File: src/rtl/rf_write_arbiter.sv
// ---------------------------------------------------------------------------
// rf_write_arbiter
//
// Arbitrates the single register-file write port between the pipeline
// writeback path (WB, never back-pressured, highest priority) and a
// multi-cycle unit (MD) whose results are buffered in a 2-entry FIFO.
// A 32-bit scoreboard tracks registers with an outstanding multi-cycle
// write, and a sticky error flag records protocol violations.
//
// Optional feature: define RF_ARB_STARVE_GUARD_EN to enable the starvation
// guard. A FIFO head that has waited 4 cycles behind WB is then forced out
// in a cycle where stall_req=1 tells the pipeline to hold off WB.
// Without the macro, stall_req is tied to 0 and the FIFO head waits for WB
// to go idle.
//
// Ports
//   clk            clock; all state updates on its rising edge
//   rst            synchronous active-high reset
//   wb_valid/addr/data      writeback request (no ready)
//   md_valid/addr/data      multi-cycle result, transferred on valid & ready
//   md_ready       FIFO not full (combinational from FIFO count only)
//   md_issue/md_issue_addr  multi-cycle op dispatched to md_issue_addr
//   WE3/A3/WD3     registered register-file write port
//   busy_vec       registered scoreboard, bit n = register n pending
//   stall_req      registered, pipeline must hold wb_valid=0
//   err            registered, sticky protocol-violation flag
// ---------------------------------------------------------------------------
module rf_write_arbiter (
    input  logic        clk,
    input  logic        rst,
    input  logic        wb_valid,
    input  logic [4:0]  wb_addr,
    input  logic [31:0] wb_data,
    input  logic        md_valid,
    input  logic [4:0]  md_addr,
    input  logic [31:0] md_data,
    output logic        md_ready,
    input  logic        md_issue,
    input  logic [4:0]  md_issue_addr,
    output logic        WE3,
    output logic [4:0]  A3,
    output logic [31:0] WD3,
    output logic [31:0] busy_vec,
    output logic        stall_req,
    output logic        err
);

    // -----------------------------------------------------------------------
    // 2-entry FIFO
    // -----------------------------------------------------------------------
    logic [4:0]  r_fifo_addr [2];
    logic [31:0] r_fifo_data [2];
    logic        r_rd_ptr;
    logic        r_wr_ptr;
    logic [1:0]  r_count;

    logic        w_empty;
    logic        w_push;
    logic        w_pop;
    logic [4:0]  w_head_addr;
    logic [31:0] w_head_data;

    logic        w_force;     // starvation guard forces the FIFO head out
    logic        w_wb_viol;   // wb_valid while stall_req (guard build only)
    logic        w_wb_win;

    logic        r_we3;
    logic [4:0]  r_a3;
    logic [31:0] r_wd3;
    logic [31:0] r_busy;
    logic [31:0] w_busy_nxt;
    logic        r_err;
    logic        w_err_now;

    assign w_empty     = (r_count == 2'd0);
    assign md_ready    = (r_count != 2'd2);
    assign w_push      = md_valid && md_ready;
    assign w_head_addr = r_fifo_addr[r_rd_ptr];
    assign w_head_data = r_fifo_data[r_rd_ptr];

    // WB wins unless it targets r0 or the starvation guard is forcing the head.
    assign w_wb_win = wb_valid && (wb_addr != 5'd0) && !w_force;
    // The head leaves whenever WB does not win; an r0 head is popped silently.
    assign w_pop    = !w_empty && !w_wb_win;

    // NOTE: FIFO storage has no reset; emptiness is defined by r_count and the
    // pointers, so stale payload is never observable and needs no clearing.
    always_ff @(posedge clk) begin
        if (w_push) begin
            r_fifo_addr[r_wr_ptr] <= md_addr;
            r_fifo_data[r_wr_ptr] <= md_data;
        end
    end

    // NOTE: sequential state uses non-blocking assignments so every register
    // samples pre-edge values regardless of statement order.
    always_ff @(posedge clk) begin
        if (rst) begin
            r_rd_ptr <= 1'b0;
            r_wr_ptr <= 1'b0;
            r_count  <= 2'd0;
        end else begin
            if (w_push) r_wr_ptr <= ~r_wr_ptr;
            if (w_pop)  r_rd_ptr <= ~r_rd_ptr;
            case ({w_push, w_pop})
                2'b10:   r_count <= r_count + 2'd1;
                2'b01:   r_count <= r_count - 2'd1;
                default: r_count <= r_count;
            endcase
        end
    end

    // -----------------------------------------------------------------------
    // Starvation guard
    // -----------------------------------------------------------------------
`ifdef RF_ARB_STARVE_GUARD_EN
    logic [2:0] r_starve_cnt;
    logic [2:0] w_starve_cnt_nxt;
    logic       r_stall;

    // NOTE: every signal written in always_comb gets a default first, so no
    // path through the block can infer a latch.
    always_comb begin
        w_starve_cnt_nxt = 3'd0;
        if (!w_empty && !w_pop)
            w_starve_cnt_nxt = r_starve_cnt + 3'd1;
    end

    // stall_req is registered off the next count, so it is high in exactly
    // the cycle the counter reads 4; the forced pop then clears the counter.
    always_ff @(posedge clk) begin
        if (rst) begin
            r_starve_cnt <= 3'd0;
            r_stall      <= 1'b0;
        end else begin
            r_starve_cnt <= w_starve_cnt_nxt;
            r_stall      <= (w_starve_cnt_nxt == 3'd4);
        end
    end

    assign w_force   = r_stall;
    assign w_wb_viol = wb_valid && r_stall;
    assign stall_req = r_stall;
`else
    assign w_force   = 1'b0;
    assign w_wb_viol = 1'b0;
    assign stall_req = 1'b0;
`endif

    // -----------------------------------------------------------------------
    // Register-file write port
    // -----------------------------------------------------------------------
    always_ff @(posedge clk) begin
        if (rst) begin
            r_we3 <= 1'b0;
            r_a3  <= 5'd0;
            r_wd3 <= 32'd0;
        end else if (w_wb_win) begin
            r_we3 <= 1'b1;
            r_a3  <= wb_addr;
            r_wd3 <= wb_data;
        end else if (w_pop && (w_head_addr != 5'd0)) begin
            r_we3 <= 1'b1;
            r_a3  <= w_head_addr;
            r_wd3 <= w_head_data;
        end else begin
            r_we3 <= 1'b0;
        end
    end

    assign WE3 = r_we3;
    assign A3  = r_a3;
    assign WD3 = r_wd3;

    // -----------------------------------------------------------------------
    // Scoreboard: clear on grant of the FIFO head, then set so set wins.
    // -----------------------------------------------------------------------
    always_comb begin
        w_busy_nxt = r_busy;
        if (w_pop)
            w_busy_nxt[w_head_addr] = 1'b0;
        if (md_issue && (md_issue_addr != 5'd0))
            w_busy_nxt[md_issue_addr] = 1'b1;
    end

    always_ff @(posedge clk) begin
        if (rst) r_busy <= 32'd0;
        else     r_busy <= w_busy_nxt;
    end

    assign busy_vec = r_busy;

    // -----------------------------------------------------------------------
    // Sticky protocol error
    // -----------------------------------------------------------------------
    assign w_err_now = (md_issue && (md_issue_addr != 5'd0) && r_busy[md_issue_addr])
                     || (w_push && (md_addr != 5'd0) && !r_busy[md_addr])
                     || w_wb_viol;

    always_ff @(posedge clk) begin
        if (rst)            r_err <= 1'b0;
        else if (w_err_now) r_err <= 1'b1;
    end

    assign err = r_err;

endmodule

File: config.mk
export PLATFORM = asap7
export DESIGN_NAME = rf_write_arbiter
export DESIGN_NICKNAME = d
export VERILOG_FILES = /design/src/rtl/rf_write_arbiter.sv
export SDC_FILE = /design/constraint.sdc
export NUM_CORES = 1
export LEC_CHECK = 0
export ABC_AREA = 1
export BUFFER_PORTS_ARGS = -buffer_cell BUFx4_ASAP7_75t_R
export CAP_MARGIN = 30
export CELL_PAD_IN_SITES_DETAIL_PLACEMENT = 0
export CELL_PAD_IN_SITES_GLOBAL_PLACEMENT = 1
export CORE_UTILIZATION = 44
export CORNER = WC
export DETAILED_ROUTE_END_ITERATION = 7
export PLACE_DENSITY_LB_ADDON = 0.1
export SETUP_SLACK_MARGIN = 20.0
export SLEW_MARGIN = 20
export SYNTH_ARGS = -nofsm -noshare
export SYNTH_HDL_FRONTEND = slang
export SYNTH_SLANG_ARGS = --single-unit
File: constraint.sdc
# times in ps, capacitances in fF
create_clock -name clk -period 520 [get_ports clk]
set_input_delay 78 -clock clk [delete_from_list [all_inputs] [get_ports clk]]
set_output_delay 78 -clock clk [all_outputs]
set_load 2 [all_outputs]
==> impl_metrics.env, run 1 <==
export IMPL_cts_sinks=150
export IMPL_dp_cells=1315
export IMPL_p_comb_share_pct=23.7
export IMPL_core_area_um2=273.9
export IMPL_grt_usage_pct=9.354
export IMPL_layout_setup_ws_ps=32.35
export IMPL_wl_m2_mm=1.119
export IMPL_die_area_um2=348.9
export IMPL_period_needed_ps=487.7
export IMPL_yosys_warnings=1
export IMPL_rsz0062_at_grt="yes"
export IMPL_cp_max_fo=8
export IMPL_fp_dieW_um=18.68
export IMPL_root_buffer="BUFx4"
export IMPL_grt_max_degree=38
export IMPL_syn_nets=1157
export IMPL_cp_cell_sequence="BUFx3 -> OA21x2 -> AND3x1 -> AO21x2 -> NAND2x2 -> BUFx3 -> NAND2x1 -> AOI21x1"
export IMPL_ys_seq_elements=150
export IMPL_portBuffers=155
export IMPL_critPathRequiredTime_ps=614
export IMPL_path_class="flop to flop"
export IMPL_ant_nets=0
export IMPL_start_util_pct=44.68
export IMPL_htree_num_levels=4
export IMPL_tightest_slew_ps=236.4
export IMPL_peakVddDrop_mv=3.143
export IMPL_synth_xor_area_share_pct=0.1310
export IMPL_drive_gt1_share_pct=26.96
export IMPL_drtIter0Drc=110
export IMPL_nets=1306
export IMPL_cts_buffers=17
export IMPL_clk_pin_slew_ps=24
export IMPL_antenna_diode_count=0
export IMPL_drv_cap=0
export IMPL_overflow=0
export IMPL_routed_top_layer="M5"
export IMPL_slew_violations=0
export IMPL_cp_end_kind="flop"
export IMPL_synth_cell_type_count=29
export IMPL_fin_skew_ps=9.070
export IMPL_io_pins=157
export IMPL_synth_compound_area_share_pct=26.81
export IMPL_route_m3_wl_mm=1.280
export IMPL_ys_async_sr_fraction_pct=0
export IMPL_seq_power_share_pct=40.6
export IMPL_synthAdderAreaFrac_pct=0
export IMPL_critical_path_arrival_ps=582
export IMPL_power_internal_w=0.0006054
export IMPL_setup_viol=0
export IMPL_status="complete, no violations"
export IMPL_p_sw_w=0.0002461
export IMPL_vias_per_cell=6.507
export IMPL_slowest_stage="DFFHQNx3"
export IMPL_routed_via_count=8830
export IMPL_finalPower_w=0.0008534
export IMPL_wl_per_cell_um=1.971
export IMPL_routed_wl_m4_um=187
export IMPL_fmaxAchievable_ghz=2.051
export IMPL_power_density_nw_per_um2=5814
export IMPL_ys_seq_area_share_pct=35.74
export IMPL_pre_cts_slack_ps=29.96
export IMPL_syn_area_per_cell_um2=0.1141
export IMPL_slowest_delay_ps=129
export IMPL_synth_simple_gate_area_share_pct=25.82
export IMPL_drc=0
export IMPL_cp_common_cell="BUFx3"
export IMPL_p_clk_share_pct=35.7
export IMPL_die_h_um=18.68
export IMPL_finalWirelength_mm=2.674
export IMPL_first_pass_iters=3
export IMPL_layout_cells_non_filler=1357
export IMPL_post_dp_hpwl_mm=1.986
export IMPL_synth_comb_area_leader="compound AO/OA/AOI/OAI gates"
export IMPL_rows=61
export IMPL_fin_tns_setup_ps=0
export IMPL_synth_flop_cell="DFFHQNx1"
export IMPL_clock_latency_ps=124
export IMPL_relSlewSlack_pct=26.12
export IMPL_cp_start_kind="flop"
export IMPL_grt_pass1_vias=8039
export IMPL_netlist_instances=1073
export IMPL_grt_pass1_wl_mm=4.097
export IMPL_area_growth_pct=19.92
export IMPL_p_sw_share_pct=28.84
export IMPL_cts_tree="built"
export IMPL_hold_class="input pin to flop"
export IMPL_final_hold_violation_count=0
export IMPL_clock_tree_buffer_depth=2
export IMPL_p_leak_nw=1878
export IMPL_gp_congestion=0.5496
export IMPL_netlist_area_um2=122.4
export IMPL_timing_final_crit_share_pct=93.78
==> timing repair <==
action                                  4_1_cts  5_1_grt
gates resized for setup                       0        3
setup buffers                                 0        2
endpoints found under the setup margin        0       20
hold endpoints to repair                      7        1
hold buffers                                  7        1
==> final timing paths <==
kind,start,endpoint,slack [ps],cells after the start
hold / removal,md_addr[4],r_fifo_addr[1][4],11,2
setup / recovery,flop,WD3[1],32,8
setup reg to reg,flop,WD3[1],32,8
hold reg to reg,r_fifo_data[1][26],r_fifo_data[1][26],81,1
==> flip-flops by register name, indices dropped and copies added (netlist names), named ones only <==
signal and cells:
A3 5, WE3 1, busy_vec 32, err 1, r_fifo_data 64, r_rd_ptr 1, r_wr_ptr 1, r_fifo_addr 10
r_count 2, WD3 32
==> power by group through the flow <==
stage,registers [W],clock network [W],logic [W]
2_1_floorplan,0.000353,0,0.000162
3_3_place_gp,0.000356,0,0.000201
3_5_place_dp,0.000356,0,0.000201
4_1_cts,0.000347,0.000308,0.000203
5_1_grt,0.000348,0.000317,0.000214
6_report,0.000346,0.000305,0.000202
==> kinds of logic after synthesis <==
group | count (synthesis)
and+or+nand+nor | 356
buffers and inverters | 248
DFF | 150
AOI/OAI and AO/OA | 317
xor gates and xnor gates | 1
other | 1
==> cell usage in the layout (no fill, tap or decap), types with 3 or more instances in the layout <==
| cell type | count |
|---|---|
| AOI21x1 | 81 |
| BUFx6f | 4 |
| INVx2 | 3 |
| AND2x2 | 13 |
| AND3x1 | 16 |
| NAND2x1 | 141 |
| NOR2x1 | 157 |
| INVx1 | 181 |
| OR3x1 | 17 |
| BUFx24 | 4 |
| OA21x2 | 81 |
| BUFx10 | 17 |
| BUFx3 | 10 |
| BUFx5 | 4 |
| AO21x1 | 103 |
| BUFx4 | 156 |
| DFFHQNx1 | 149 |
| OAI21x1 | 46 |
| BUFx2 | 20 |
| OR4x1 | 3 |
==> worst max-delay path, delay by kind of cell, from the launching register on <==
| kind | cells | cell delay, ps |
|---|---|---|
| AND/OR/NAND/NOR | 3 | 97 |
| buffers and inverters | 2 | 114 |
| flip-flops | 1 | 129 |
| AO/OA/AOI/OAI | 3 | 114 |
==> area by class of cell <==
class	count	area, um2
clock buffer	23	5.438
multi-input combinational	674	64.59
clock inverter	9	1.823
fill	1586	127.2
sequential	150	43.77
inverter	184	8.092
tie	1	0.04374
tap	122	3.558
timing repair buffer	194	19.46
==> metrics by stage <==
stage | utilization [%] | cell area (um2) | hold WS (ps)
6_report | 53.58 | 146.8 | 11.24
3_5_place_dp | 50.61 | 138.6 | 81.46
5_1_grt | 53.58 | 146.8 | 4.118
2_1_floorplan | - | 122.4 | 79.02
4_1_cts | 53.45 | 146.4 | 0.3054
3_3_place_gp | 50.61 | 138.6 | 80.78
==> layer usage <==
layer,vias up,global-route usage [%]
M7,-,0
M5,0,2.557
M6,0,0
M3,370,18.87
M2,4717,21.81
M4,98,2.401
M1,3645,-
==> cells in the mapped netlist (2+ instances only) <==
cell,count,area share (%)
NOR2x1,157,11
INVx1,183,6.5
BUFx3,4,0.29
BUFx2,51,3.0
OR3x1,17,1.2
NOR3x1,2,0.26
AOI22x1,2,0.24
DFFHQNx1,150,36
AO21x1,103,7.4
OR4x1,3,0.25
AND3x1,16,1.1
OA21x2,81,6.8
AO21x2,2,0.17
AND4x1,2,0.17
NAND2x1,141,10
OAI21x1,46,4.4
OA211x2,2,0.19
BUFx12f,5,1.1
AND2x2,13,0.93
AOI21x1,81,7.7
BUFx6f,4,0.48
Power figures use the tool's default switching activity.
==> inputs of run 2 (changes only) <==
--- a/config.mk
+++ b/config.mk
@@ -6,13 +6,13 @@
 export NUM_CORES = 1
 export LEC_CHECK = 0
 export ABC_AREA = 1
-export BUFFER_PORTS_ARGS = -buffer_cell BUFx4_ASAP7_75t_R
 export CAP_MARGIN = 30
 export CELL_PAD_IN_SITES_DETAIL_PLACEMENT = 0
 export CELL_PAD_IN_SITES_GLOBAL_PLACEMENT = 1
-export CORE_UTILIZATION = 44
+export CORE_UTILIZATION = 49
 export CORNER = WC
 export DETAILED_ROUTE_END_ITERATION = 7
+export DONT_BUFFER_PORTS = 1
 export PLACE_DENSITY_LB_ADDON = 0.1
 export SETUP_SLACK_MARGIN = 20.0
 export SLEW_MARGIN = 20
==> impl_metrics.env, run 2 (synthesis gave the netlist of run 1 again) <==
export IMPL_status="complete, no violations"
export IMPL_fp_dieW_um=17.80
export IMPL_cts_tree="built"
export IMPL_p_leak_nw=1581
export IMPL_clock_tree_buffer_depth=2
export IMPL_finalWirelength_mm=2.661
export IMPL_rows=58
export IMPL_wl_per_cell_um=2.069
export IMPL_drtIter0Drc=126
export IMPL_core_area_um2=246.9
export IMPL_post_dp_hpwl_mm=1.839
export IMPL_nets=1241
export IMPL_path_class="flop to flop"
export IMPL_mostFrequentLayoutCells="INVx1 (181), NOR2x1 (157), DFFHQNx1 (149), NAND2x1 (141), BUFx2 (112)"
export IMPL_period_needed_ps=486.7
export IMPL_slowest_delay_ps=131
export IMPL_timing_final_crit_share_pct=93.61
export IMPL_root_buffer="BUFx4"
export IMPL_slowest_stage="DFFHQNx3"
export IMPL_grt_pass1_wl_mm=4.116
export IMPL_ff_latch_area_um2=43.77
export IMPL_fmaxAchievable_ghz=2.054
export IMPL_hold_ws_ps=5.055
export IMPL_final_common_cell="INVx1"
export IMPL_fin_skew_ps=9.280
export IMPL_io_pins=157
export IMPL_cp_max_fo=19
export IMPL_drc=0
export IMPL_slew_violations=0
export IMPL_critical_path_arrival_ps=582
export IMPL_top_register="r_fifo_data"
export IMPL_power_density_nw_per_um2=5940
export IMPL_fillers=1475
export IMPL_cp_cell_sequence="BUFx6f -> OA21x2 -> AND3x1 -> AO21x2 -> NAND2x2 -> BUFx10 -> NAND2x1 -> AOI21x1"
export IMPL_grt_pass1_vias=7854
export IMPL_largest_register_ffs=64
export IMPL_cts_sinks=150
export IMPL_p_sw_w=0.0002424
export IMPL_ant_nets=0
export IMPL_cp_end_kind="flop"
export IMPL_first_pass_iters=4
export IMPL_grt_usage_pct=10.22
export IMPL_gp_congestion=0.5429
export IMPL_routed_via_count=8545
export IMPL_overflow=0
export IMPL_start_util_pct=49.57
export IMPL_area_growth_pct=11.64
export IMPL_hold_class="input pin to flop"
export IMPL_grt_max_degree=65
export IMPL_p_sw_share_pct=29.87
export IMPL_p_comb_share_pct=22.7
export IMPL_htree_num_levels=4
export IMPL_portBuffers=0
export IMPL_antenna_diode_count=0
export IMPL_vias_per_cell=6.645
export IMPL_clock_latency_ps=126
export IMPL_setup_viol=0
export IMPL_drv_cap=0
export IMPL_p_clk_share_pct=34.6
export IMPL_critPathRequiredTime_ps=615
export IMPL_cp_start_kind="flop"
export IMPL_seq_power_share_pct=42.7
export IMPL_clk_pin_slew_ps=27
export IMPL_tightest_slew_ps=207.1
export IMPL_die_h_um=17.80
export IMPL_cts_buffers=17
export IMPL_die_area_um2=317.0
export IMPL_drive_gt1_share_pct=22.91
export IMPL_multiInputGateArea_um2=64.59
export IMPL_final_hold_violation_count=0
export IMPL_fin_tns_setup_ps=0
export IMPL_peakVddDrop_mv=2.471
export IMPL_relSlewSlack_pct=35.30
export IMPL_rsz0062_at_grt="yes"
export IMPL_power_internal_w=0.0005676
-- run 2: cell count changes in the layout (fill, tap and decap cells not counted), moves of 2 or more --
cell and change:
BUFx2 +92, BUFx10 +2, BUFx6f +6, BUFx3 -6, INVx5 +2, INVx6 +2, BUFx4 -155, BUFx5 -3
CKINVDCx5p33 -2, BUFx24 -2
-- run 2: final cells by class --
| type | count | area share [%] |
|---|---|---|
| clock buffer | 21 | 3.404 |
| clock inverter | 11 | 1.206 |
| inverter | 184 | 5.922 |
| multi-input combinational | 674 | 47.27 |
| sequential | 150 | 32.03 |
| tap | 116 | 2.475 |
| tie | 1 | 0.03201 |
| timing repair buffer | 129 | 7.661 |
-- run 2: metrics by stage --
| step | cells | total power, W | area [um2] | utilization, % | setup WS [ps] |
|---|---|---|---|---|---|
| 5_1_grt | 1286 | 0.0008376 | 136.6 | 55.34 | 18.97 |
| 6_report | 1286 | 0.0008116 | 136.6 | 55.34 | 33.25 |
| 3_5_place_dp | 1145 | 0.0005232 | 122.2 | 49.47 | 29.84 |
| 2_1_floorplan | 1073 | 0.0005149 | 122.4 | - | 100.1 |
| 4_1_cts | 1278 | 0.0008150 | 135.9 | 55.05 | 23.56 |
| 3_3_place_gp | 1145 | 0.0005227 | 122.2 | 49.47 | 36.06 |
-- run 2: metal layers --
layer / vias to the layer above / routed length, um / track usage, %
M1: 3515 / - / -
M2: 4531 / 1093 / 23.79
M3: 391 / 1254 / 20.03
M4: 108 / 218 / 3.641
M5: 0 / 95 / 2.552
M6: 0 / 0 / 0
M7: - / 0 / 0
-- run 2: worst max-delay path: cells and delay by family (launching register included) --
| kind | cells | cell delay, ps |
|---|---|---|
| compound gates | 3 | 112 |
| buf+inv | 2 | 107 |
| simple gates | 3 | 96 |
| flops | 1 | 131 |
-- run 2: power groups by stage --
stage / combinational (W) / sequential [W] / clock, W
3_3_place_gp: 0.000167 / 0.000356 / 0
2_1_floorplan: 0.000162 / 0.000353 / 0
4_1_cts: 0.000185 / 0.000347 / 0.000284
6_report: 0.000184 / 0.000346 / 0.000281
3_5_place_dp: 0.000167 / 0.000356 / 0
5_1_grt: 0.000196 / 0.000348 / 0.000293
-- run 2: path summary, 6_finish.rpt --
| kind | start | endpoint | slack, ps | cells past startpoint |
|---|---|---|---|---|
| min | md_issue_addr[1] | busy_vec[5] | 5 | 3 |
| min reg2reg | r_fifo_data[1][25] | r_fifo_data[1][25] | 81 | 1 |
| max reg2reg | flop | WD3[23] | 33 | 8 |
| max | flop | WD3[23] | 33 | 8 |
-- run 2: what timing repair did --
| action | 4_1_cts | 5_1_grt |
|---|---|---|
| endpoints found under the hold margin | 134 | 6 |
| setup endpoints to repair | 0 | 26 |
| setup buffers | 0 | 1 |
| hold buffers | 101 | 7 |
==> inputs of run 3 (changes only) <==
--- a/config.mk
+++ b/config.mk
@@ -11,6 +11,7 @@
 export CELL_PAD_IN_SITES_GLOBAL_PLACEMENT = 1
 export CORE_UTILIZATION = 49
 export CORNER = WC
+export CTS_BUF_LIST = BUFx16f_ASAP7_75t_R
 export DETAILED_ROUTE_END_ITERATION = 7
 export DONT_BUFFER_PORTS = 1
 export PLACE_DENSITY_LB_ADDON = 0.1
==> impl_metrics.env, run 3 (synthesis gave the netlist of run 1 again) <==
export IMPL_first_pass_iters=4
export IMPL_reg2regPathDepth=8
export IMPL_drv_cap=0
export IMPL_power_density_nw_per_um2=6589
export IMPL_routed_via_count=8066
export IMPL_ff_latch_area_um2=43.77
export IMPL_rrSetupSlack_ps=35
export IMPL_cp_start_kind="flop"
export IMPL_status="complete, no violations"
export IMPL_fillers=1447
export IMPL_tightest_slew_ps=216.3
export IMPL_finalWirelength_mm=2.591
export IMPL_start_util_pct=49.57
export IMPL_portBuffers=0
export IMPL_wl_per_cell_um=2.196
export IMPL_final_hold_violation_count=0
export IMPL_r2r_end="WD3[23]"
export IMPL_rows=58
export IMPL_min_path_cells=2
export IMPL_vias_per_cell=6.836
export IMPL_finalPower_w=0.0008593
export IMPL_grt_pass1_wl_mm=3.968
export IMPL_grt_usage_pct=9.937
export IMPL_peakVddDrop_mv=3.217
export IMPL_mostFrequentLayoutCells="INVx1 (181), NOR2x1 (157), DFFHQNx1 (149), NAND2x1 (141), AO21x1 (103)"
export IMPL_final_util_pct=52.82
export IMPL_clk_pin_slew_ps=18
export IMPL_overflow=0
export IMPL_min_delay_start="md_data[26]"
export IMPL_largest_register_ffs=64
export IMPL_cts_tree="built"
export IMPL_relSlewSlack_pct=32.42
export IMPL_cp_max_fo=19
export IMPL_period_needed_ps=484.7
export IMPL_io_pins=157
export IMPL_area_growth_pct=6.552
export IMPL_cp_end_kind="flop"
export IMPL_fp_dieW_um=17.80
export IMPL_root_buffer="BUFx16f"
export IMPL_post_dp_hpwl_mm=1.839
export IMPL_htree_num_levels=4
export IMPL_fin_tns_setup_ps=0
export IMPL_clock_latency_ps=83
export IMPL_cts_sinks=150
export IMPL_gp_congestion=0.5429
export IMPL_core_area_um2=246.9
export IMPL_final_common_cell="INVx1"
export IMPL_drive_gt1_share_pct=15.23
export IMPL_drc=0
export IMPL_fmaxAchievable_ghz=2.063
export IMPL_grt_max_degree=65
export IMPL_ant_nets=0
export IMPL_setup_viol=0
export IMPL_antenna_diode_count=0
export IMPL_rsz0062_at_grt="yes"
export IMPL_p_leak_nw=1508
export IMPL_hold_class="input pin to flop"
export IMPL_grt_pass1_vias=7371
export IMPL_slew_violations=0
export IMPL_cts_buffers=17
export IMPL_path_class="flop to flop"
export IMPL_multiInputGateArea_um2=64.59
export IMPL_nets=1135
export IMPL_top_register="r_fifo_data"
export IMPL_min_to="r_fifo_data[1][26]"
export IMPL_critical_path_arrival_ps=537
export IMPL_fin_skew_ps=7.225
export IMPL_critPathRequiredTime_ps=572
export IMPL_die_h_um=17.80
export IMPL_die_area_um2=317.0
export IMPL_clock_tree_buffer_depth=2
export IMPL_timing_final_crit_share_pct=93.22
export IMPL_drtIter0Drc=113
run 3: stage by stage:
step	setup slack [ps]	std cells	hold WS (ps)	instance area [um2]
after floorplan	100.1	1073	79.02	122.4
after global placement	36.06	1145	75.90	122.2
after global routing	18.49	1180	0.06807	130.4
after detailed placement	29.84	1145	76.44	122.2
final	35.26	1180	1.921	130.4
after CTS	26.06	1179	0.06114	130.3
run 3: cell type report:
| cell class | instances | share of cell area [%] |
|---|---|---|
| sequential | 150 | 33.56 |
| clock buffer | 19 | 4.673 |
| multi-input combinational | 674 | 49.52 |
| timing repair buffer | 23 | 2.057 |
| clock inverter | 13 | 1.353 |
| tap | 116 | 2.594 |
| inverter | 184 | 6.205 |
| tie | 1 | 0.03354 |
run 3: worst max path at each step:
stage | to
after CTS | A3[3]
final | WD3[23]
after detailed placement | A3[3]
after floorplan | r_fifo_addr[1][0]
after global placement | A3[1]
after global routing | WD3[23]
run 3: critical path: stages, from the launching register on:
cell and delay [ps]:
DFFHQNx3 129, BUFx6f 46, OA21x2 45, AND3x1 31, AO21x2 48, NAND2x2 42
BUFx6f 59, NAND2x1 25, AOI21x1 19
run 3: power breakdown:
group          total [W]  leakage, nW  switching (W)  internal [W]
clock network   0.000340          157       0.000133      0.000208
registers       0.000348          430      0.0000213      0.000326
logic           0.000171          921      0.0000968     0.0000731
run 3: timing repair:
item,4_1_cts,5_1_grt
endpoints found under the setup margin,0,24
setup buffers,0,1
hold buffers,2,0
endpoints found under the hold margin,65,0
run 3: layer usage:
metal	GRT usage, %	wire length (um)	vias up
M1	-	-	3303
M2	22.36	1047	4276
M3	18.81	1164	364
M4	4.142	244	121
M5	3.600	134	2
M6	0	0	0
M7	0	0	-
